This run uses the ASAP7 PDK with modified .lib files. The gates' delay, capacitance and power values were changed, so the results differ from those of the original ASAP7. The other PDK files (.lef, .gds, wire RC) are unchanged.

===== src/rtl/stopwatch_core.sv =====
// MM:SS BCD stopwatch counting rising edges of a slow divider output in the system clock domain.
// Optional lap-hold display capture is built when LAP_EN is defined.
module stopwatch_core #(
  parameter int unsigned MIN_MAX = 59
) (
  input  logic       iClk,
  input  logic       iRst,
  input  logic       iTick_in,
  input  logic       iStartStop,
  input  logic       iClear,
`ifdef LAP_EN
  input  logic       iLap,
`endif
  output logic [3:0] oSecOnes,
  output logic [3:0] oSecTens,
  output logic [3:0] oMinOnes,
  output logic [3:0] oMinTens,
  output logic [1:0] oState,
  output logic       oRollover
`ifdef LAP_EN
  ,
  output logic       oLapHold
`endif
);

  localparam logic [3:0] MaxTens = 4'(MIN_MAX / 10);
  localparam logic [3:0] MaxOnes = 4'(MIN_MAX % 10);

  typedef enum logic [1:0] {
    StIdle  = 2'b00,
    StRun   = 2'b01,
    StPause = 2'b10
  } state_e;

  typedef struct packed {
    logic [3:0] min_tens;
    logic [3:0] min_ones;
    logic [3:0] sec_tens;
    logic [3:0] sec_ones;
  } digits_t;

  logic       tick_sync1_q, tick_sync2_q, tick_hist_q;
  logic [1:0] tick_prime_q;
  logic       tick_armed_q, tick_armed_d;
  logic       tick;

  logic       start_hist_q, start_pulse_q;
  logic       clear_hist_q, clear_pulse_q;

  state_e     state_q, state_d;
  digits_t    cnt_q, cnt_d;
  logic       rollover_q, rollover_d;

  // A tick is only honoured once the synchronized input has been observed low after
  // reset, so a level that is already high at release does not count as an edge.
  assign tick_armed_d = tick_armed_q | (tick_prime_q[1] & ~tick_sync2_q);
  assign tick         = tick_sync2_q & ~tick_hist_q & tick_armed_q;

  always_ff @(posedge iClk or posedge iRst) begin
    if (iRst) begin
      tick_sync1_q  <= 1'b0;
      tick_sync2_q  <= 1'b0;
      tick_hist_q   <= 1'b0;
      tick_prime_q  <= 2'b00;
      tick_armed_q  <= 1'b0;
      start_hist_q  <= 1'b0;
      start_pulse_q <= 1'b0;
      clear_hist_q  <= 1'b0;
      clear_pulse_q <= 1'b0;
      state_q       <= StIdle;
      cnt_q         <= '0;
      rollover_q    <= 1'b0;
    end else begin
      tick_sync1_q  <= iTick_in;
      tick_sync2_q  <= tick_sync1_q;
      tick_hist_q   <= tick_sync2_q;
      tick_prime_q  <= {tick_prime_q[0], 1'b1};
      tick_armed_q  <= tick_armed_d;
      start_hist_q  <= iStartStop;
      start_pulse_q <= iStartStop & ~start_hist_q;
      clear_hist_q  <= iClear;
      clear_pulse_q <= iClear & ~clear_hist_q;
      state_q       <= state_d;
      cnt_q         <= cnt_d;
      rollover_q    <= rollover_d;
    end
  end

  always_comb begin
    state_d    = state_q;
    cnt_d      = cnt_q;
    rollover_d = 1'b0;
    if (clear_pulse_q) begin
      state_d = StIdle;
      cnt_d   = '0;
    end else begin
      // A tick coinciding with a stop press in RUN is still counted.
      if (state_q == StRun && tick) begin
        if (cnt_q.sec_ones != 4'd9) begin
          cnt_d.sec_ones = cnt_q.sec_ones + 4'd1;
        end else begin
          cnt_d.sec_ones = 4'd0;
          if (cnt_q.sec_tens != 4'd5) begin
            cnt_d.sec_tens = cnt_q.sec_tens + 4'd1;
          end else begin
            cnt_d.sec_tens = 4'd0;
            if (cnt_q.min_tens == MaxTens && cnt_q.min_ones == MaxOnes) begin
              cnt_d.min_tens = 4'd0;
              cnt_d.min_ones = 4'd0;
              rollover_d     = 1'b1;
            end else if (cnt_q.min_ones != 4'd9) begin
              cnt_d.min_ones = cnt_q.min_ones + 4'd1;
            end else begin
              cnt_d.min_ones = 4'd0;
              cnt_d.min_tens = cnt_q.min_tens + 4'd1;
            end
          end
        end
      end
      if (start_pulse_q) begin
        unique case (state_q)
          StIdle:  state_d = StRun;
          StRun:   state_d = StPause;
          StPause: state_d = StRun;
          default: state_d = StIdle;
        endcase
      end
    end
  end

`ifdef LAP_EN
  logic    lap_hist_q, lap_pulse_q;
  logic    lap_hold_q, lap_hold_d;
  digits_t lap_q, lap_d;

  always_ff @(posedge iClk or posedge iRst) begin
    if (iRst) begin
      lap_hist_q  <= 1'b0;
      lap_pulse_q <= 1'b0;
      lap_hold_q  <= 1'b0;
      lap_q       <= '0;
    end else begin
      lap_hist_q  <= iLap;
      lap_pulse_q <= iLap & ~lap_hist_q;
      lap_hold_q  <= lap_hold_d;
      lap_q       <= lap_d;
    end
  end

  // Any exit from RUN (stop or clear) drops the hold at the same edge.
  always_comb begin
    lap_hold_d = lap_hold_q;
    lap_d      = lap_q;
    if (state_d != StRun || clear_pulse_q) begin
      lap_hold_d = 1'b0;
    end else if (lap_pulse_q && state_q == StRun) begin
      if (!lap_hold_q) begin
        lap_hold_d = 1'b1;
        lap_d      = cnt_q;
      end else begin
        lap_hold_d = 1'b0;
      end
    end
  end

  digits_t disp;
  assign disp     = lap_hold_q ? lap_q : cnt_q;
  assign oLapHold = lap_hold_q;
`else
  digits_t disp;
  assign disp = cnt_q;
`endif

  assign oSecOnes  = disp.sec_ones;
  assign oSecTens  = disp.sec_tens;
  assign oMinOnes  = disp.min_ones;
  assign oMinTens  = disp.min_tens;
  assign oState    = state_q;
  assign oRollover = rollover_q;

endmodule


===== config.mk =====
export PLATFORM = asap7
export DESIGN_NAME = stopwatch_core
export DESIGN_NICKNAME = d
export VERILOG_FILES = /design/src/rtl/stopwatch_core.sv
export SDC_FILE = /design/constraint.sdc
export NUM_CORES = 1
export LEC_CHECK = 0
export BUFFER_PORTS_ARGS = -buffer_cell BUFx4_ASAP7_75t_R
export CAP_MARGIN = 10
export CORE_MARGIN = 1
export CORE_UTILIZATION = 45
export CORNER = WC
export DETAILED_ROUTE_END_ITERATION = 8
export GPL_TIMING_DRIVEN = 0
export PLACE_DENSITY = 0.67
export SLEW_MARGIN = 30
export SYNTH_ARGS = -nofsm -noshare
export SYNTH_HDL_FRONTEND = slang
export SYNTH_SLANG_ARGS = --single-unit
export WC_NLDM_LIB_FILES = /design/modified/asap7sc7p5t_AO_RVT_SS_nldm_211120.lib /design/modified/asap7sc7p5t_INVBUF_RVT_SS_nldm_220122.lib /design/modified/asap7sc7p5t_OA_RVT_SS_nldm_211120.lib /design/modified/asap7sc7p5t_SIMPLE_RVT_SS_nldm_211120.lib /design/modified/asap7sc7p5t_SEQ_RVT_SS_nldm_220123.lib

===== constraint.sdc =====
# times in ps, capacitances in fF
create_clock -name iClk -period 460 [get_ports iClk]
set_input_delay 23 -clock iClk [delete_from_list [all_inputs] [get_ports iClk]]
set_output_delay 23 -clock iClk [all_outputs]
set_load 1 [all_outputs]

===== asap7_excerpts/config.mk =====
# From asap7/config.mk (excerpt)
# The design's config.mk overrides what is set with ?=.
export DONT_USE_CELLS          = *x1p*_ASAP7* *xp*_ASAP7*
export DONT_USE_CELLS          += SDF* ICG*
export PLACE_DENSITY ?= 0.60
export MIN_ROUTING_LAYER       ?= M2
export MIN_CLK_ROUTING_LAYER   ?= M4
export MAX_ROUTING_LAYER       ?= M7

===== asap7_excerpts/tech.lef =====
# From asap7/lef/asap7_tech_1x_201209.lef (excerpt)
LAYER M2
  TYPE ROUTING ;
  DIRECTION HORIZONTAL ;
  WIDTH 0.018 ;
  PITCH 0.045 0.036 ;
END M2
LAYER M3
  TYPE ROUTING ;
  DIRECTION VERTICAL ;
  PITCH 0.036 ;
  WIDTH 0.018 ;
END M3
LAYER M4
  TYPE ROUTING ;
  DIRECTION HORIZONTAL ;
  PITCH 0.048 ;
  WIDTH 0.024 ;
END M4
LAYER M5
  TYPE ROUTING ;
  DIRECTION VERTICAL ;
  PITCH 0.048 ;
  WIDTH 0.024 ;
END M5
LAYER M6
  TYPE ROUTING ;
  DIRECTION HORIZONTAL ;
  PITCH 0.064 ;
  WIDTH 0.032 ;
END M6
LAYER M7
  TYPE ROUTING ;
  DIRECTION VERTICAL ;
  PITCH 0.064 ;
  WIDTH 0.032 ;
  TYPE ROUTING ;
  DIRECTION VERTICAL ;
END M7
# From asap7/lef/asap7sc7p5t_28_R_1x_220121a.lef (excerpt)
SITE asap7sc7p5t
  CLASS CORE ;
  SIZE 0.054 BY 0.270 ;
END asap7sc7p5t

===== asap7_excerpts/setRC.tcl =====
# From asap7/setRC.tcl (excerpt)
# Resistance in kohm and capacitance in fF, per um of wire. Final timing uses extracted values instead.
set_layer_rc -layer M2 -resistance 4.62311E-02 -capacitance 1.84542E-01
set_layer_rc -layer M3 -resistance 3.63251E-02 -capacitance 1.53955E-01
set_layer_rc -layer M4 -resistance 2.03083E-02 -capacitance 1.89434E-01
set_layer_rc -layer M5 -resistance 1.93005E-02 -capacitance 1.71593E-01
set_layer_rc -layer M6 -resistance 1.18619E-02 -capacitance 1.76146E-01
set_layer_rc -layer M7 -resistance 1.25311E-02 -capacitance 1.47030E-01
set_wire_rc -signal -resistance 3.23151E-02 -capacitance 1.73323E-01
set_wire_rc -clock -resistance 5.13971E-02 -capacitance 1.44549E-01

===== asap7_excerpts/modified/cells.lib =====
/* modified .lib (not the original values) */
/* An excerpt, not the whole library; the values are the modified ones that the flow read. Cells:
   for some kinds of gate, the type with the most total area after synthesis of the first run. Some
   cells of the worst setup path after layout of the first run are included. Delay tables are given
   for some arcs of that path, cut to the rows and columns near its slews and loads. Where several
   tables fit an arc's edges, the slowest sets its delay; tables that set no delay on this path are
   left out. The other tables are samples, cut to their first index points. Units and nominal
   conditions, the same in each file, are given once. Other cells, attributes and tables are
   omitted. */
/* /design/modified/asap7sc7p5t_AO_RVT_SS_nldm_211120.lib (modified) */
library (asap7sc7p5t_AO_RVT_SS_nldm_211120) {
  delay_model : table_lookup;
  capacitive_load_unit (1,ff);
  leakage_power_unit : "1pW";
  time_unit : "1ps";
  voltage_unit : "1V";
  input_threshold_pct_fall : 50;
  input_threshold_pct_rise : 50;
  nom_voltage : 0.63;
  output_threshold_pct_fall : 50;
  output_threshold_pct_rise : 50;
  slew_lower_threshold_pct_fall : 10;
  slew_lower_threshold_pct_rise : 10;
  slew_upper_threshold_pct_fall : 90;
  slew_upper_threshold_pct_rise : 90;
  lu_table_template (delay_template_7x7_x1) {
    variable_1 : input_net_transition;
    variable_2 : total_output_net_capacitance;
  }
  power_lut_template (power_template_7x7_x1) {
    variable_1 : input_transition_time;
    variable_2 : total_output_net_capacitance;
  }
  cell (AO21x1_ASAP7_75t_R) {
    area : 0.08748;
    leakage_power () {
      value : 2824.16;
    }
    pin (Y) {
      direction : output;
      function : "(A1 * A2) + (B)";
      max_capacitance : 46.08;
      internal_power () {
        related_pin : "B";
        when : "(!A1 * !A2)";
        rise_power (power_template_7x7_x1) {
          index_1 ("5, 10, 20");
          index_2 ("0.72, 1.44");
          values ( \
            "0.107338, 0.110859", \
            "0.104228, 0.107886", \
            "0.0985118, 0.101748" \
          );
        }
      }
    }
    pin (A1) {
      direction : input;
      capacitance : 0.509361;
    }
    pin (A2) {
      direction : input;
      capacitance : 0.522969;
    }
    pin (B) {
      direction : input;
      capacitance : 0.52385;
    }
  }
  cell (AO21x2_ASAP7_75t_R) {
    area : 0.10206;
    pin (Y) {
      direction : output;
      function : "(A1 * A2) + (B)";
      max_capacitance : 92.16;
      timing () {
        related_pin : "B";
        timing_sense : positive_unate;
        timing_type : combinational;
        when : "(!A1 * A2)";
        cell_rise (delay_template_7x7_x1) {
          index_1 ("10, 20, 40");
          index_2 ("1.44, 2.88, 5.76");
          values ( \
            "21.885, 26.5616, 35.2483", \
            "25.1858, 29.8865, 38.6274", \
            "31.2298, 35.9485, 44.6815" \
          );
        }
      }
    }
    pin (A1) {
      direction : input;
      capacitance : 0.509803;
    }
    pin (A2) {
      direction : input;
      capacitance : 0.524389;
    }
    pin (B) {
      direction : input;
      capacitance : 0.524985;
    }
  }
}
/* /design/modified/asap7sc7p5t_INVBUF_RVT_SS_nldm_220122.lib (modified) */
library (asap7sc7p5t_INVBUF_RVT_SS_nldm_211120) {
  lu_table_template (delay_template_7x7_x1) {
    variable_1 : input_net_transition;
    variable_2 : total_output_net_capacitance;
  }
  power_lut_template (power_template_7x7_x1) {
    variable_1 : input_transition_time;
    variable_2 : total_output_net_capacitance;
  }
  cell (BUFx2_ASAP7_75t_R) {
    area : 0.0729;
    leakage_power () {
      value : 3545.49;
    }
    pin (Y) {
      direction : output;
      function : "A";
      max_capacitance : 92.16;
    }
    pin (A) {
      direction : input;
      capacitance : 0.562215;
    }
  }
  cell (BUFx6f_ASAP7_75t_R) {
    area : 0.1458;
    pin (Y) {
      direction : output;
      function : "A";
      max_capacitance : 184.32;
      timing () {
        related_pin : "A";
        timing_sense : positive_unate;
        timing_type : combinational;
        cell_fall (delay_template_7x7_x1) {
          index_1 ("20, 40");
          index_2 ("2.88, 5.76, 11.52");
          values ( \
            "36.0102, 40.2406, 47.2976", \
            "44.611, 48.8703, 55.8903" \
          );
        }
      }
    }
    pin (A) {
      direction : input;
      capacitance : 1.24236;
    }
  }
  cell (INVx1_ASAP7_75t_R) {
    area : 0.04374;
    leakage_power () {
      value : 1767.89;
    }
    pin (Y) {
      direction : output;
      function : "!A";
      max_capacitance : 46.08;
      internal_power () {
        related_pin : "A";
        rise_power (power_template_7x7_x1) {
          index_1 ("5, 10");
          index_2 ("0.72, 1.44");
          values ( \
            "0.124642, 0.126566", \
            "0.121079, 0.123821" \
          );
        }
      }
    }
    pin (A) {
      direction : input;
      capacitance : 0.821848;
    }
  }
  cell (INVx3_ASAP7_75t_R) {
    area : 0.0729;
    pin (Y) {
      direction : output;
      function : "!A";
      max_capacitance : 92.16;
      timing () {
        related_pin : "A";
        timing_sense : negative_unate;
        timing_type : combinational;
        cell_fall (delay_template_7x7_x1) {
          index_1 ("40, 80");
          index_2 ("2.88, 5.76");
          values ( \
            "22.2499, 29.8967", \
            "29.972, 41.0556" \
          );
        }
      }
    }
    pin (A) {
      direction : input;
      capacitance : 2.33188;
    }
  }
}
/* /design/modified/asap7sc7p5t_OA_RVT_SS_nldm_211120.lib (modified) */
library (asap7sc7p5t_OA_RVT_SS_nldm_211120) {
  lu_table_template (delay_template_7x7_x1) {
    variable_1 : input_net_transition;
    variable_2 : total_output_net_capacitance;
  }
  cell (OAI21x1_ASAP7_75t_R) {
    area : 0.11664;
    leakage_power () {
      value : 2730.17;
    }
    pin (Y) {
      direction : output;
      function : "(!A1 * !A2) + (!B)";
      max_capacitance : 46.08;
      timing () {
        related_pin : "A1";
        timing_sense : negative_unate;
        timing_type : combinational;
        cell_rise (delay_template_7x7_x1) {
          index_1 ("20, 40");
          index_2 ("2.88, 5.76, 11.52");
          values ( \
            "37.1918, 57.5045, 98.015", \
            "43.9798, 64.4436, 105.028" \
          );
        }
      }
    }
    pin (A1) {
      direction : input;
      capacitance : 1.36756;
    }
    pin (A2) {
      direction : input;
      capacitance : 1.16291;
    }
    pin (B) {
      direction : input;
      capacitance : 1.55285;
    }
  }
}
/* /design/modified/asap7sc7p5t_SIMPLE_RVT_SS_nldm_211120.lib (modified) */
library (asap7sc7p5t_SIMPLE_RVT_SS_nldm_211120) {
  lu_table_template (delay_template_7x7_x1) {
    variable_1 : input_net_transition;
    variable_2 : total_output_net_capacitance;
  }
  cell (AND2x2_ASAP7_75t_R) {
    area : 0.08748;
    leakage_power () {
      value : 2710.15;
    }
    pin (Y) {
      direction : output;
      function : "(A * B)";
      max_capacitance : 92.16;
    }
    pin (A) {
      direction : input;
      capacitance : 0.460921;
    }
    pin (B) {
      direction : input;
      capacitance : 0.5051;
    }
  }
  cell (AND5x1_ASAP7_75t_R) {
    area : 0.11664;
    pin (Y) {
      direction : output;
      function : "(A * B * C * D * E)";
      max_capacitance : 368.64;
      timing () {
        related_pin : "E";
        timing_sense : positive_unate;
        timing_type : combinational;
        cell_rise (delay_template_7x7_x1) {
          index_1 ("80, 160");
          index_2 ("5.76, 11.52");
          values ( \
            "85.9672, 117.346", \
            "92.8056, 124.504" \
          );
        }
      }
    }
    pin (A) {
      direction : input;
      capacitance : 0.495455;
    }
    pin (B) {
      direction : input;
      capacitance : 0.446079;
    }
    pin (C) {
      direction : input;
      capacitance : 0.444715;
    }
    pin (D) {
      direction : input;
      capacitance : 0.444418;
    }
    pin (E) {
      direction : input;
      capacitance : 0.483579;
    }
  }
  cell (NAND2x1_ASAP7_75t_R) {
    area : 0.08748;
    leakage_power () {
      value : 1835.82;
    }
    pin (Y) {
      direction : output;
      function : "(!A) + (!B)";
      max_capacitance : 46.08;
      timing () {
        related_pin : "A";
        timing_sense : negative_unate;
        timing_type : combinational;
        cell_rise (delay_template_7x7_x1) {
          index_1 ("5, 10");
          index_2 ("0.72, 1.44");
          values ( \
            "17.9645, 23.6608", \
            "19.9377, 25.6829" \
          );
        }
      }
    }
    pin (A) {
      direction : input;
      capacitance : 0.943397;
    }
    pin (B) {
      direction : input;
      capacitance : 0.942933;
    }
  }
  cell (NOR2x1_ASAP7_75t_R) {
    area : 0.08748;
    leakage_power () {
      value : 2962.04;
    }
    pin (Y) {
      direction : output;
      function : "(!A * !B)";
      max_capacitance : 46.08;
      timing () {
        related_pin : "A";
        timing_sense : negative_unate;
        timing_type : combinational;
        cell_rise (delay_template_7x7_x1) {
          index_1 ("5, 10, 20");
          index_2 ("0.72, 1.44");
          values ( \
            "13.2475, 17.6651", \
            "14.798, 19.2483", \
            "17.4821, 21.9657" \
          );
        }
      }
    }
    pin (A) {
      direction : input;
      capacitance : 0.977813;
    }
    pin (B) {
      direction : input;
      capacitance : 0.99388;
    }
  }
  cell (OR3x1_ASAP7_75t_R) {
    area : 0.08748;
    leakage_power () {
      value : 2307.34;
    }
    pin (Y) {
      direction : output;
      function : "(A) + (B) + (C)";
      max_capacitance : 46.08;
    }
    pin (A) {
      direction : input;
      capacitance : 0.576638;
    }
    pin (B) {
      direction : input;
      capacitance : 0.536448;
    }
    pin (C) {
      direction : input;
      capacitance : 0.536995;
    }
  }
  cell (OR5x1_ASAP7_75t_R) {
    area : 0.11664;
    pin (Y) {
      direction : output;
      function : "(A) + (B) + (C) + (D) + (E)";
      max_capacitance : 46.08;
      timing () {
        related_pin : "B";
        timing_sense : positive_unate;
        timing_type : combinational;
        cell_fall (delay_template_7x7_x1) {
          index_1 ("20, 40, 80");
          index_2 ("0.72, 1.44");
          values ( \
            "56.1726, 62.1824", \
            "59.2899, 65.3103", \
            "66.0465, 72.0767" \
          );
        }
      }
    }
    pin (A) {
      direction : input;
      capacitance : 0.507211;
    }
    pin (B) {
      direction : input;
      capacitance : 0.456476;
    }
    pin (C) {
      direction : input;
      capacitance : 0.454854;
    }
    pin (D) {
      direction : input;
      capacitance : 0.456198;
    }
    pin (E) {
      direction : input;
      capacitance : 0.495254;
    }
  }
  cell (TIEHIx1_ASAP7_75t_R) {
    area : 0.04374;
    leakage_power () {
      value : 1.39936;
    }
    pin (H) {
      direction : output;
      function : "1";
    }
  }
  cell (XOR2x2_ASAP7_75t_R) {
    area : 0.16038;
    leakage_power () {
      value : 4739.8;
    }
    pin (Y) {
      direction : output;
      function : "(A * !B) + (!A * B)";
      max_capacitance : 92.16;
      timing () {
        related_pin : "A";
        timing_sense : positive_unate;
        timing_type : combinational;
        when : "!B";
        cell_rise (delay_template_7x7_x1) {
          index_1 ("5, 10, 20");
          index_2 ("1.44, 2.88");
          values ( \
            "29.1569, 34.5461", \
            "30.4426, 35.8203", \
            "32.6573, 38.0348" \
          );
        }
      }
    }
    pin (A) {
      direction : input;
      capacitance : 0.8642;
    }
    pin (B) {
      direction : input;
      capacitance : 0.919179;
    }
  }
}
/* /design/modified/asap7sc7p5t_SEQ_RVT_SS_nldm_220123.lib (modified) */
library (asap7sc7p5t_SEQ_RVT_SS_nldm_220123) {
  lu_table_template (delay_template_7x7) {
    variable_1 : input_net_transition;
    variable_2 : total_output_net_capacitance;
  }
  power_lut_template (passive_power_template_7x1) {
    variable_1 : input_transition_time;
  }
  cell (DFFASRHQNx1_ASAP7_75t_R) {
    area : 0.37908;
    leakage_power () {
      value : 6607.24;
    }
    pin (QN) {
      direction : output;
      function : "IQN";
      max_capacitance : 46.08;
      timing () {
        related_pin : "CLK";
        timing_sense : non_unate;
        timing_type : rising_edge;
        cell_rise (delay_template_7x7) {
          index_1 ("40, 80");
          index_2 ("1.44, 2.88, 5.76");
          values ( \
            "89.3233, 101.857, 122.617", \
            "99.4598, 111.996, 132.756" \
          );
        }
      }
    }
    pin (CLK) {
      direction : input;
      capacitance : 0.455681;
      internal_power () {
        when : "(!D * !RESETN * !SETN * !QN)";
        rise_power (passive_power_template_7x1) {
          index_1 ("5, 10, 20");
          values ( \
            "0.280194, 0.278119, 0.274832" \
          );
        }
      }
    }
    pin (D) {
      direction : input;
      capacitance : 0.554202;
    }
    pin (RESETN) {
      direction : input;
      capacitance : 0.739226;
    }
    pin (SETN) {
      direction : input;
      capacitance : 1.07773;
    }
    ff (IQN,IQNN) {
      clear : "!SETN";
      clocked_on : "CLK";
      next_state : "!D";
      preset : "!RESETN";
    }
  }
}

Results with the modified .lib:
# Cells and area after synthesis of the first run, for the excerpt's cell types
# synth_cells_by_type
cell	count	total_area_um2
DFFASRHQNx1	29	10.993
AO21x1	13	1.137
INVx1	23	1.006
OAI21x1	7	0.816
AND2x2	9	0.787
OR3x1	5	0.437
OR5x1	3	0.350
NAND2x1	3	0.262
NOR2x1	2	0.175
XOR2x2	1	0.160
BUFx2	2	0.146
BUFx6f	1	0.146
AND5x1	1	0.117
AO21x2	1	0.102
INVx3	1	0.073
TIEHIx1	1	0.044
types not in the excerpt (14)	39	4.155
all cells	141	20.908

# Slew, load and delay along the final worst setup path of the first run
# Loads are pin plus wire capacitance. Wire resistance can move a delay away from a plain table lookup.
# layout_path_start
path_type	register to register
launch_clock_arrival_ps	97.3
# layout_path_arcs
cell	arc	edge_in_out	input_wire_delay_ps	input_transition_ps	load_cap_fF	arc_delay_ps
DFFASRHQNx1	CLK -> QN	rise -> rise	0.0	59.1	2.43	102.7
INVx3	A -> Y	rise -> fall	0.2	52.5	3.05	25.0
OR5x1	B -> Y	fall -> fall	0.3	26.5	1.30	62.0
BUFx6f	A -> Y	fall -> fall	0.1	27.8	7.78	45.3
OAI21x1	A1 -> Y	fall -> rise	1.8	27.6	6.57	65.3
AND5x1	E -> Y	rise -> rise	0.9	119.6	0.59	61.0
AO21x2	B -> Y	rise -> rise	0.0	20.5	0.68	22.8
# layout_capture
t_arrival_ps	485.0
t_required_ps	531.9
setup_slack_ps	46.8

Results with the modified .lib:
==> results of run 1 <==
## cell usage in the layout (no fill, tap or decap), drive strengths merged, types with 4 or more instances in the layout
master	n
DFFASRHQN	29
AND4	6
OAI21	7
AND2	9
BUF	44
OR3	5
AOI21	4
AO21	14
OA21	7
INV	27
AND3	7
TIEHI	30
OR4	5
## kinds of logic (layout without fill, tap and decap cells)
| family | count (synthesis) | count (layout) |
|---|---|---|
| buffers and inverters | 29 | 71 |
| AOI/OAI and AO/OA | 39 | 39 |
| xor gates and xnor gates | 1 | 1 |
| other | 1 | 30 |
| and+or+nand+nor | 42 | 42 |
| DFF | 29 | 29 |
## repair_timing
action | CTS | global route
endpoints found under the hold margin | 14 | 1
hold buffers | 8 | 1
setup buffers | 0 | 0
## worst register-to-register path, stage by stage (launching register included)
cell	delay (ps)
DFFASRHQNx1	103
INVx3	25
OR5x1	62
BUFx6f	45
OAI21x1	67
AND5x1	62
AO21x2	23
## power by group
group | switching (mW) | internal [mW]
Sequential | 0.00825 | 0.0659
Combinational | 0.0189 | 0.0307
Clock | 0.0218 | 0.0243
Total | 0.0489 | 0.121
## flip-flops by register name (all words and copies together), names as in the netlist
signal and flops:
clear_hist_q 1, clear_pulse_q 1, oMinOnes 4, oMinTens 4, oRollover 1, oSecOnes 4
oSecTens 4, oState 2, start_hist_q 1, start_pulse_q 1, tick_armed_q 1, tick_hist_q 1
tick_prime_q 2, tick_sync1_q 1, tick_sync2_q 1
## through the flow
stage,cell area (um^2),hold WS [ps],utilization (%),std cells
6_report,27.6,9.63,63.0,260
5_1_grt,27.6,0.361,63.0,260
4_1_cts,27.5,2.57,62.8,259
3_5_place_dp,26.2,52.0,60.0,243
3_3_place_gp,25.9,52.1,59.3,241
2_1_floorplan,22.2,5.46,-,170
## per-layer routing
layer	wire, um	up-vias	share of wire, %
M1	-	597	-
M2	139	848	37
M3	201	65	53
M4	26	21	6.8
M5	13	0	3.4
M6	0	0	0
M7	0	-	0
## path summary, 6_finish.rpt
path	startpoint	endpoint	slack, ps	cells after the start
worst min-delay path	iClear	clear_hist_q	10	3
min in group asynchronous	iRst	start_pulse_q	28	4
worst max-delay path	oState[1]	oSecTens[1]	47	6
max in group asynchronous	iRst	oState[0]	279	6
worst min register to register	tick_prime_q[0]	tick_prime_q[1]	68	1
worst max register to register	oState[1]	oSecTens[1]	47	6
## area by class of cell
class                   count  area, um^2  share of cell area (%)
clock inverters             2       0.131                   0.476
repair buffers             34        3.30                    12.0
well taps                  48        1.40                    5.08
clock buffers               6       0.539                    1.96
inverters                  25        1.15                    4.18
tie cells                  30        1.31                    4.76
flip-flops and latches     29        11.0                    39.9
multi-input cells          82        8.35                    30.3
plain buffers               4       0.379                    1.38
==> impl_results.md, run 1 <==
- Least-Margin Pin Slew: 120 ps
- DR DRC count: 0
- Final Hold Vio Count: 0
- Period Utilization, post-route: 89.8%
- Most frequent cell after synthesis: DFFASRHQNx1
- Die area: 77.7 um^2
- Simple-gate portion of the synthesized area: 19.0%
- Post-DRT Antenna Nets: 0
- Worst endpoint data arrival time: 485 ps
- Top_reg_cell synth: DFFASRHQNx1
- CTS Root Buffer Type: BUFx2
- CTS tree: built
- PostCTS Resize Cnt: 0
- Initial core utilization: 47.8%
- Total negative slack: 0 ps
- Worst setup margin: 46.8 ps
- Worst VDD drop: 1.62 mV
- Mapped Cells: 141
- Chip Width: 8.82 um
- Dpl ws: 58.3 ps
- Area share of the largest cell type after synthesis: 52.6%
- CORE AREA: 43.7 um^2
- Leak: 535 nW
- Worst-Skew Late Latency: 97 ps
- Delay-heaviest family, CP: simple AND/OR/NAND/NOR gates
- Startpoint types: register
- Avg Cell Area, Syn: 0.148 um^2
- Worst Path Class, Setup: reg -> reg
- Total Routing Usage GR: 6.47%
- #FFs+latches synth: 29
- Routed WL per cell: 1.46 um
- Filler Cells Inserted: 258
- Post-synthesis adder-cell area fraction: 0%
- Pwr dens: 6180 nW/um^2
- Die height: 8.82 um
- GR M4 Demand/Resource: 2.34%
- Overall Power: 0.170 mW
- Vias in the first global route: 1460
- Pin count of the biggest net entering global routing: 12
- Clock transition at path regs: 59 ps
- Largest family of logic cells by synthesized area: compound AO/OA/AOI/OAI gates
- Max FO, Critical Path: 8
- M3 Use GR: 13.4%
- Synthesized cell area: 20.9 um^2
- CP Buf/Inv Count: 2
- Max-cap violations: 0
- Max Clock Freq: 2420 MHz
- Input/output buffers: 23
- DR vias: 1531
- GRT Max-Usage Layer: M2
- Critical Path End Type: register
- Tightest Hold Check Type: in -> reg
- Fin nets: 216
- Post-synthesis sequential area ratio: 52.6%
- Fraction of registers with async set/reset: 100%
- Max_slew headroom: 62.6%
- Area Overhead vs Synth: 31.8%
- Critical-path top delay cell: DFFASRHQNx1
- Routed WL: 380 um
- Most frequent cells after synthesis: DFFASRHQNx1, INVx1, AO21x1
- Cell taking the most area after synthesis: DFFASRHQNx1
- Compound-Gate Fraction of Synth Area: 20.2%
- Worst path max stage delay: 103 ps
- RSZ-0062 raised after global routing: false
- Fraction of layout cells with a size suffix above 1: 34.0%
- Antenna Cells: 0
- Final setup viols: 0
- Clk sink count: 29
- Drt pass-1 iters: 2
- Crit path cell chain: INVx3 > OR5x1 > BUFx6f > OAI21x1 > AND5x1 > AO21x2
- Status: complete, no violations
- Post-synthesis xor/xnor area fraction: 0.767%
- Remaining global-route overflow: 0
- I/O pin cnt: 24
- Global-route wire length before repair: 640 um
- Iter 0 DRT Violations: 20
- Via density: 5.89
- CTS buffer count: 5
- M2 Use GR: 13.7%
- Count of final max-slew check failures: 0
- Fin crit period: 413 ps
- Core Rows: 24
- Worst EP required: 532 ps
- Skew final: 8.81 ps
- Synth warn: 1
- Routability Congestion: 0.521
- Final HPWL DP: 298 um
- Maximum buffer depth of the clock tree: 2
- Top post-synthesis cells by area: DFFASRHQNx1, AO21x1, INVx1
- Post-synthesis cell type count: 30
- CTS H-tree depth: 2
(Power assumes the default switching activity.)
==> inputs of run 2 (changes only) <==
--- a/config.mk
+++ b/config.mk
@@ -5,7 +5,7 @@
 export SDC_FILE = /design/constraint.sdc
 export NUM_CORES = 1
 export LEC_CHECK = 0
-export BUFFER_PORTS_ARGS = -buffer_cell BUFx4_ASAP7_75t_R
+export BUFFER_PORTS_ARGS = -buffer_cell BUFx2_ASAP7_75t_R
 export CAP_MARGIN = 10
 export CORE_MARGIN = 1
 export CORE_UTILIZATION = 45
Results with the modified .lib:
==> run 2 against run 1 <==
  * Sequential share of layout area rose by 0.77 points
  * Non-clock buffer count is 2 higher
  * Clock-buffer cell count unchanged
  * Hold slack got worse by 2.6 ps
  * Sequential power about the same
  * Sequential cell count is the same
  * First-iteration DRC count shrank 35%
  * Clock skew increased by 1.8 ps
  * Clock power up 0.9%
  * Highest routed layer unchanged
==> impl_results.md, run 2 (same netlist as run 1, synthesis figures left out) <==
- M3 Use GR: 12.8% (was 13.4%)
- CORE AREA: 43.7 um^2 (unchanged)
- Dpl ws: 58.9 ps (was 58.3 ps)
- Routed length on M4: 24 um (was 26 um)
- Fraction of layout cells with a size suffix above 1: 34.6% (was 34.0%)
- Fin nets: 218 (was 216)
- Global-route wire length before repair: 640 um (unchanged)
- Period Utilization, post-route: 90.6% (was 89.8%)
- Input/output buffers: 23 (unchanged)
- GRT Max-Usage Layer: M2 (unchanged)
- Worst setup margin: 43.4 ps (was 46.8 ps)
- RSZ-0062 raised after global routing: false (unchanged)
- Clock transition at path regs: 60 ps (was 59 ps)
- Area Overhead vs Synth: 29.3% (was 31.8%)
- Remaining global-route overflow: 0 (unchanged)
- M2 Routed Length: 143 um (was 139 um)
- CTS H-tree depth: 2 (unchanged)
- Routability Congestion: 0.516 (was 0.521)
- Worst VDD drop: 1.07 mV (was 1.62 mV)
- Via density: 5.92 (was 5.89)
- Least-Margin Pin Slew: 118 ps (was 120 ps)
- Multi-input logic area: 8.35 um^2 (unchanged)
- Post-DRT Antenna Nets: 0 (unchanged)
- Worst-Skew Late Latency: 100 ps (was 97 ps)
- Routed WL: 377 um (was 380 um)
- Startpoint types: register (unchanged)
- Max Clock Freq: 2400 MHz (was 2420 MHz)
- Total Routing Usage GR: 6.57% (was 6.47%)
- CTS Root Buffer Type: BUFx2 (unchanged)
- Overall Power: 0.165 mW (was 0.170 mW)
- DR DRC count: 0 (unchanged)
- Routed WL per cell: 1.44 um (was 1.46 um)
- # Post-CTS Setup Buffers: 0 (unchanged)
- Initial core utilization: 47.8% (unchanged)
- Total negative slack: 0 ps (unchanged)
- DR WL M3: 191 um (was 201 um)
- Most common cell after layout, fill and taps aside: BUFx2 (was TIEHIx1)
- Tightest Hold Check Type: in -> async (was in -> reg)
- Chip Width: 8.82 um (unchanged)
- Pwr dens: 6100 nW/um^2 (was 6180 nW/um^2)
- Final HPWL DP: 286 um (was 298 um)
- Final Hold Vio Count: 0 (unchanged)
- Die height: 8.82 um (unchanged)
- Skew final: 10.6 ps (was 8.81 ps)
- PostCTS Resize Cnt: 0 (unchanged)
- Max FO, Critical Path: 8 (unchanged)
- Critical Path End Type: register (unchanged)
- Max-cap violations: 0 (unchanged)
- FF/Latch Area: 11.0 um^2 (unchanged)
- CTS buffer count: 5 (unchanged)
- Worst endpoint data arrival time: 489 ps (was 485 ps)
- Leak: 476 nW (was 535 nW)
- Drt pass-1 iters: 3 (was 2)
- GR M4 Demand/Resource: 2.55% (was 2.34%)
- Post-cts hold buffer count: 11 (was 8)
- Antenna Cells: 0 (unchanged)
- Status: complete, no violations (unchanged)
- Core Rows: 24 (unchanged)
- Die area: 77.7 um^2 (unchanged)
- Vias in the first global route: 1436 (was 1460)
- Max_slew headroom: 63.1% (was 62.6%)
- Filler Cells Inserted: 235 (was 258)
- Final setup viols: 0 (unchanged)
- Pin count of the biggest net entering global routing: 14 (was 12)
- Most frequent cells in the layout: BUFx2, TIEHIx1, DFFASRHQNx1 (was TIEHIx1, DFFASRHQNx1, BUFx4)
- Clk sink count: 29 (unchanged)
- I/O pin cnt: 24 (unchanged)
- Count of final max-slew check failures: 0 (unchanged)
- Worst Path Class, Setup: reg -> reg (unchanged)
- DR vias: 1551 (was 1531)
- Iter 0 DRT Violations: 13 (was 20)
- M2 Use GR: 13.9% (was 13.7%)
- Final Core Density: 61.8% (was 63.0%)
- CTS tree: built (unchanged)
- Worst EP required: 532 ps (about the same)
- Fin crit period: 417 ps (was 413 ps)
- Maximum buffer depth of the clock tree: 2 (unchanged)
-- run 2: where the power goes --
| group | internal, mW | leakage, nW | switching [mW] |
|---|---|---|---|
| logic | 0.0250 | 355 | 0.0191 |
| clock network | 0.0243 | 19.5 | 0.0222 |
| registers | 0.0659 | 102 | 0.00813 |
-- run 2: layer usage --
layer / up-vias / part of all wire (%)
M6: 0 / 0
M5: 0 / 4.5
M3: 75 / 51
M1: 601 / -
M7: - / 0
M2: 854 / 38
M4: 21 / 6.4
-- run 2: path summary, 6_finish.rpt --
path                       slack, ps    startpoint  cells after the start           end
max in group asynchronous        355          iRst                      5   tick_hist_q
min                                7          iRst                      4   oMinOnes[0]
max reg2reg                       43     oState[1]                      6   oSecTens[1]
max                               43     oState[1]                      6   oSecTens[1]
min reg2reg                       68  tick_sync1_q                      1  tick_sync2_q
min in group iClk                 24      iTick_in                      4  tick_sync1_q
-- run 2: area by class of cell --
class	instances	area share (%)
plain buffers	4	1.40
inverters	25	4.26
flip-flops and latches	29	40.7
clock buffers	6	2.00
well taps	48	5.18
multi-input cells	82	30.9
clock inverters	2	0.485
repair buffers	36	10.2
tie cells	30	4.85
-- run 2: worst max-delay path, cell delays in order (launching register included) --
cell	delay, ps
DFFASRHQNx1	103
INVx3	25
OR5x1	62
BUFx6f	46
OAI21x1	65
AND5x1	62
AO21x2	24
-- run 2: per-stage QoR --
step	instance area [um^2]	std cells	hold slack [ps]
2_1_floorplan	22.2	170	5.46
3_3_place_gp	25.3	241	37.7
3_5_place_dp	25.6	243	37.5
4_1_cts	27.0	262	2.66
5_1_grt	27.0	262	1.24
6_report	27.0	262	7.05
==> inputs of run 3 (changes only) <==
--- a/config.mk
+++ b/config.mk
@@ -8,11 +8,11 @@
 export BUFFER_PORTS_ARGS = -buffer_cell BUFx2_ASAP7_75t_R
 export CAP_MARGIN = 10
 export CORE_MARGIN = 1
-export CORE_UTILIZATION = 45
+export CORE_UTILIZATION = 30
 export CORNER = WC
 export DETAILED_ROUTE_END_ITERATION = 8
 export GPL_TIMING_DRIVEN = 0
-export PLACE_DENSITY = 0.67
+export MAX_ROUTING_LAYER = M5
 export SLEW_MARGIN = 30
 export SYNTH_ARGS = -nofsm -noshare
 export SYNTH_HDL_FRONTEND = slang
Results with the modified .lib:
==> run 3 against run 2 <==
  * Hold slack improved by 9.2 ps
  * Clock skew rose by 0.66 ps
  * Combinational power fell by 0.9%
  * First-iteration DRC count rose by 69%
  * Total power fell by 1.4%
  * Utilization fell by 21 points
  * Setup slack improved by 11 ps
  * Cell count rose by 4.2%
  * Clock-buffer cell count rose by 1
  * Global-route usage fell by 0.43 points
  * Register-to-register slack improved by 11 ps
  * Clock power fell by 4.5%
==> impl_results.md, run 3 (same netlist as run 1, synthesis figures left out) <==
- Status: complete, no violations (unchanged)
- Worst EP required: 522 ps (was 532 ps)
- Critical Path End Type: register (unchanged)
- Iter 0 DRT Violations: 22 (was 13)
- Worst endpoint data arrival time: 468 ps (was 489 ps)
- Final HPWL DP: 295 um (was 286 um)
- Worst VDD drop: 1.25 mV (was 1.07 mV)
- Antenna Cells: 0 (unchanged)
- RSZ-0062 raised after global routing: false (unchanged)
- Remaining global-route overflow: 0 (unchanged)
- Final Core Density: 40.6% (was 61.8%)
- M2 Routed Length: 168 um (was 143 um)
- DR DRC count: 0 (unchanged)
- CORE AREA: 67.4 um^2 (was 43.7 um^2)
- Chip Width: 10.3 um (was 8.82 um)
- Pwr dens: 5950 nW/um^2 (was 6100 nW/um^2)
- Input/output buffers: 23 (unchanged)
- Worst hold slack: 16.3 ps (was 7.05 ps)
- Final Hold Vio Count: 0 (unchanged)
- Vias in the first global route: 1433 (was 1436)
- Max FO, Critical Path: 8 (unchanged)
- Max Clock Freq: 2470 MHz (was 2400 MHz)
- Skew final: 11.2 ps (was 10.6 ps)
- Area Overhead vs Synth: 30.7% (was 29.3%)
- Routed WL: 385 um (was 377 um)
- Clk sink count: 29 (unchanged)
- Most frequent cells in the layout: BUFx2, TIEHIx1, DFFASRHQNx1 (unchanged)
- CTS H-tree depth: 2 (unchanged)
- Multi-input logic area: 8.35 um^2 (unchanged)
- FF/Latch Area: 11.0 um^2 (unchanged)
- Filler Cells Inserted: 357 (was 235)
- Max_slew headroom: 61.4% (was 63.1%)
- Core Rows: 30 (was 24)
- Routed length on M4: 30 um (was 24 um)
- DR vias: 1555 (was 1551)
- Routed WL per cell: 1.41 um (was 1.44 um)
- Tightest Hold Check Type: in -> async (unchanged)
- Drt pass-1 iters: 4 (was 3)
- Depth of the worst register-to-register path: 6 (unchanged)
- Period Utilization, post-route: 88.1% (was 90.6%)
- Least-Margin Pin Slew: 124 ps (was 118 ps)
- Pin count of the biggest net entering global routing: 12 (was 14)
- CTS tree: built (unchanged)
- Leak: 474 nW (was 476 nW)
- Overall Power: 0.163 mW (was 0.165 mW)
- DR WL M3: 176 um (was 191 um)
- Final setup viols: 0 (unchanged)
- Die height: 10.3 um (was 8.82 um)
- Fraction of layout cells with a size suffix above 1: 34.3% (was 34.6%)
- Routability Congestion: 0.586 (was 0.516)
- CTS Root Buffer Type: BUFx2 (unchanged)
- Worst-Skew Late Latency: 98 ps (was 100 ps)
- Total Routing Usage GR: 6.15% (was 6.57%)
- Post-DRT Antenna Nets: 0 (unchanged)
- Most common cell after layout, fill and taps aside: BUFx2 (unchanged)
- Die area: 107 um^2 (was 77.7 um^2)
- PostCTS Resize Cnt: 0 (unchanged)
- Worst Path Class, Setup: reg -> reg (unchanged)
- Fin nets: 218 (unchanged)
- Clock transition at path regs: 58 ps (was 60 ps)
- CTS buffer count: 5 (unchanged)
- Via density: 5.70 (was 5.92)
- Max-cap violations: 0 (unchanged)
- Count of final max-slew check failures: 0 (unchanged)
- Maximum buffer depth of the clock tree: 2 (unchanged)
- Global-route wire length before repair: 654 um (was 640 um)
- Total negative slack: 0 ps (unchanged)
- Initial core utilization: 31.0% (was 47.8%)
- Startpoint types: register (unchanged)
- Fin crit period: 405 ps (was 417 ps)
- I/O pin cnt: 24 (unchanged)
- Placed Cells: 255 (was 243)
- Final std cells w/o fill: 273 (was 262)
run 3: cell types whose count changed in the layout (fill, tap and decap cells not counted):
| cell | before | now |
|---|---|---|
| BUFx2 | 41 | 42 |
| INVx2 | 3 | 2 |
| INVx3 | 2 | 1 |
run 3: metrics by stage:
step,setup WS (ps),instance area [um^2]
6_report,54.7,27.3
5_1_grt,38.6,27.3
2_1_floorplan,71.6,22.2
3_5_place_dp,61.3,25.9
3_3_place_gp,61.6,25.6
4_1_cts,53.1,27.3
run 3: critical path, cell delays in order, from the launching register on:
cell	delay, ps
DFFASRHQNx1	100
INVx3	25
OR5x1	62
BUFx6f	46
OR5x1	66
OR4x1	59
OAI21x1	16
run 3: metal layers:
layer | vias to the layer above | part of all wire (%) | GRT usage (%)
M2 | 867 | 44 | 11.1
M5 | 0 | 2.9 | 1.59
M6 | 0 | 0 | -
M7 | - | 0 | -
M4 | 17 | 7.8 | 2.31
M1 | 600 | - | -
M3 | 71 | 46 | 8.35
run 3: path summary, 6_finish.rpt:
kind | slack [ps] | end | start
hold / removal | 16 | oSecTens[0] | iRst
setup reg to reg | 55 | oMinTens[1] | oState[1]
min in group iClk | 31 | tick_sync1_q | iTick_in
setup / recovery | 55 | oMinTens[1] | oState[1]
hold reg to reg | 69 | tick_sync2_q | tick_sync1_q
max in group asynchronous | 332 | oSecOnes[0] | iRst
run 3: area by class of cell:
class / instances / share of cell area (%)
inverters: 25 / 4.22
clock buffers: 7 / 2.24
flip-flops and latches: 29 / 40.2
well taps: 60 / 6.40
tie cells: 30 / 4.80
repair buffers: 36 / 10.1
multi-input cells: 82 / 30.6
plain buffers: 4 / 1.39
run 3: repair_timing:
item,in CTS,in global routing
endpoints found under the setup margin,0,0
hold endpoints to repair,14,0
hold buffers,11,0
setup buffers,0,0
run 3: power breakdown:
| group | switching, mW | internal, mW |
|---|---|---|
| registers | 0.00823 | 0.0659 |
| logic | 0.0187 | 0.0250 |
| clock network | 0.0192 | 0.0252 |
| total | 0.0462 | 0.116 |
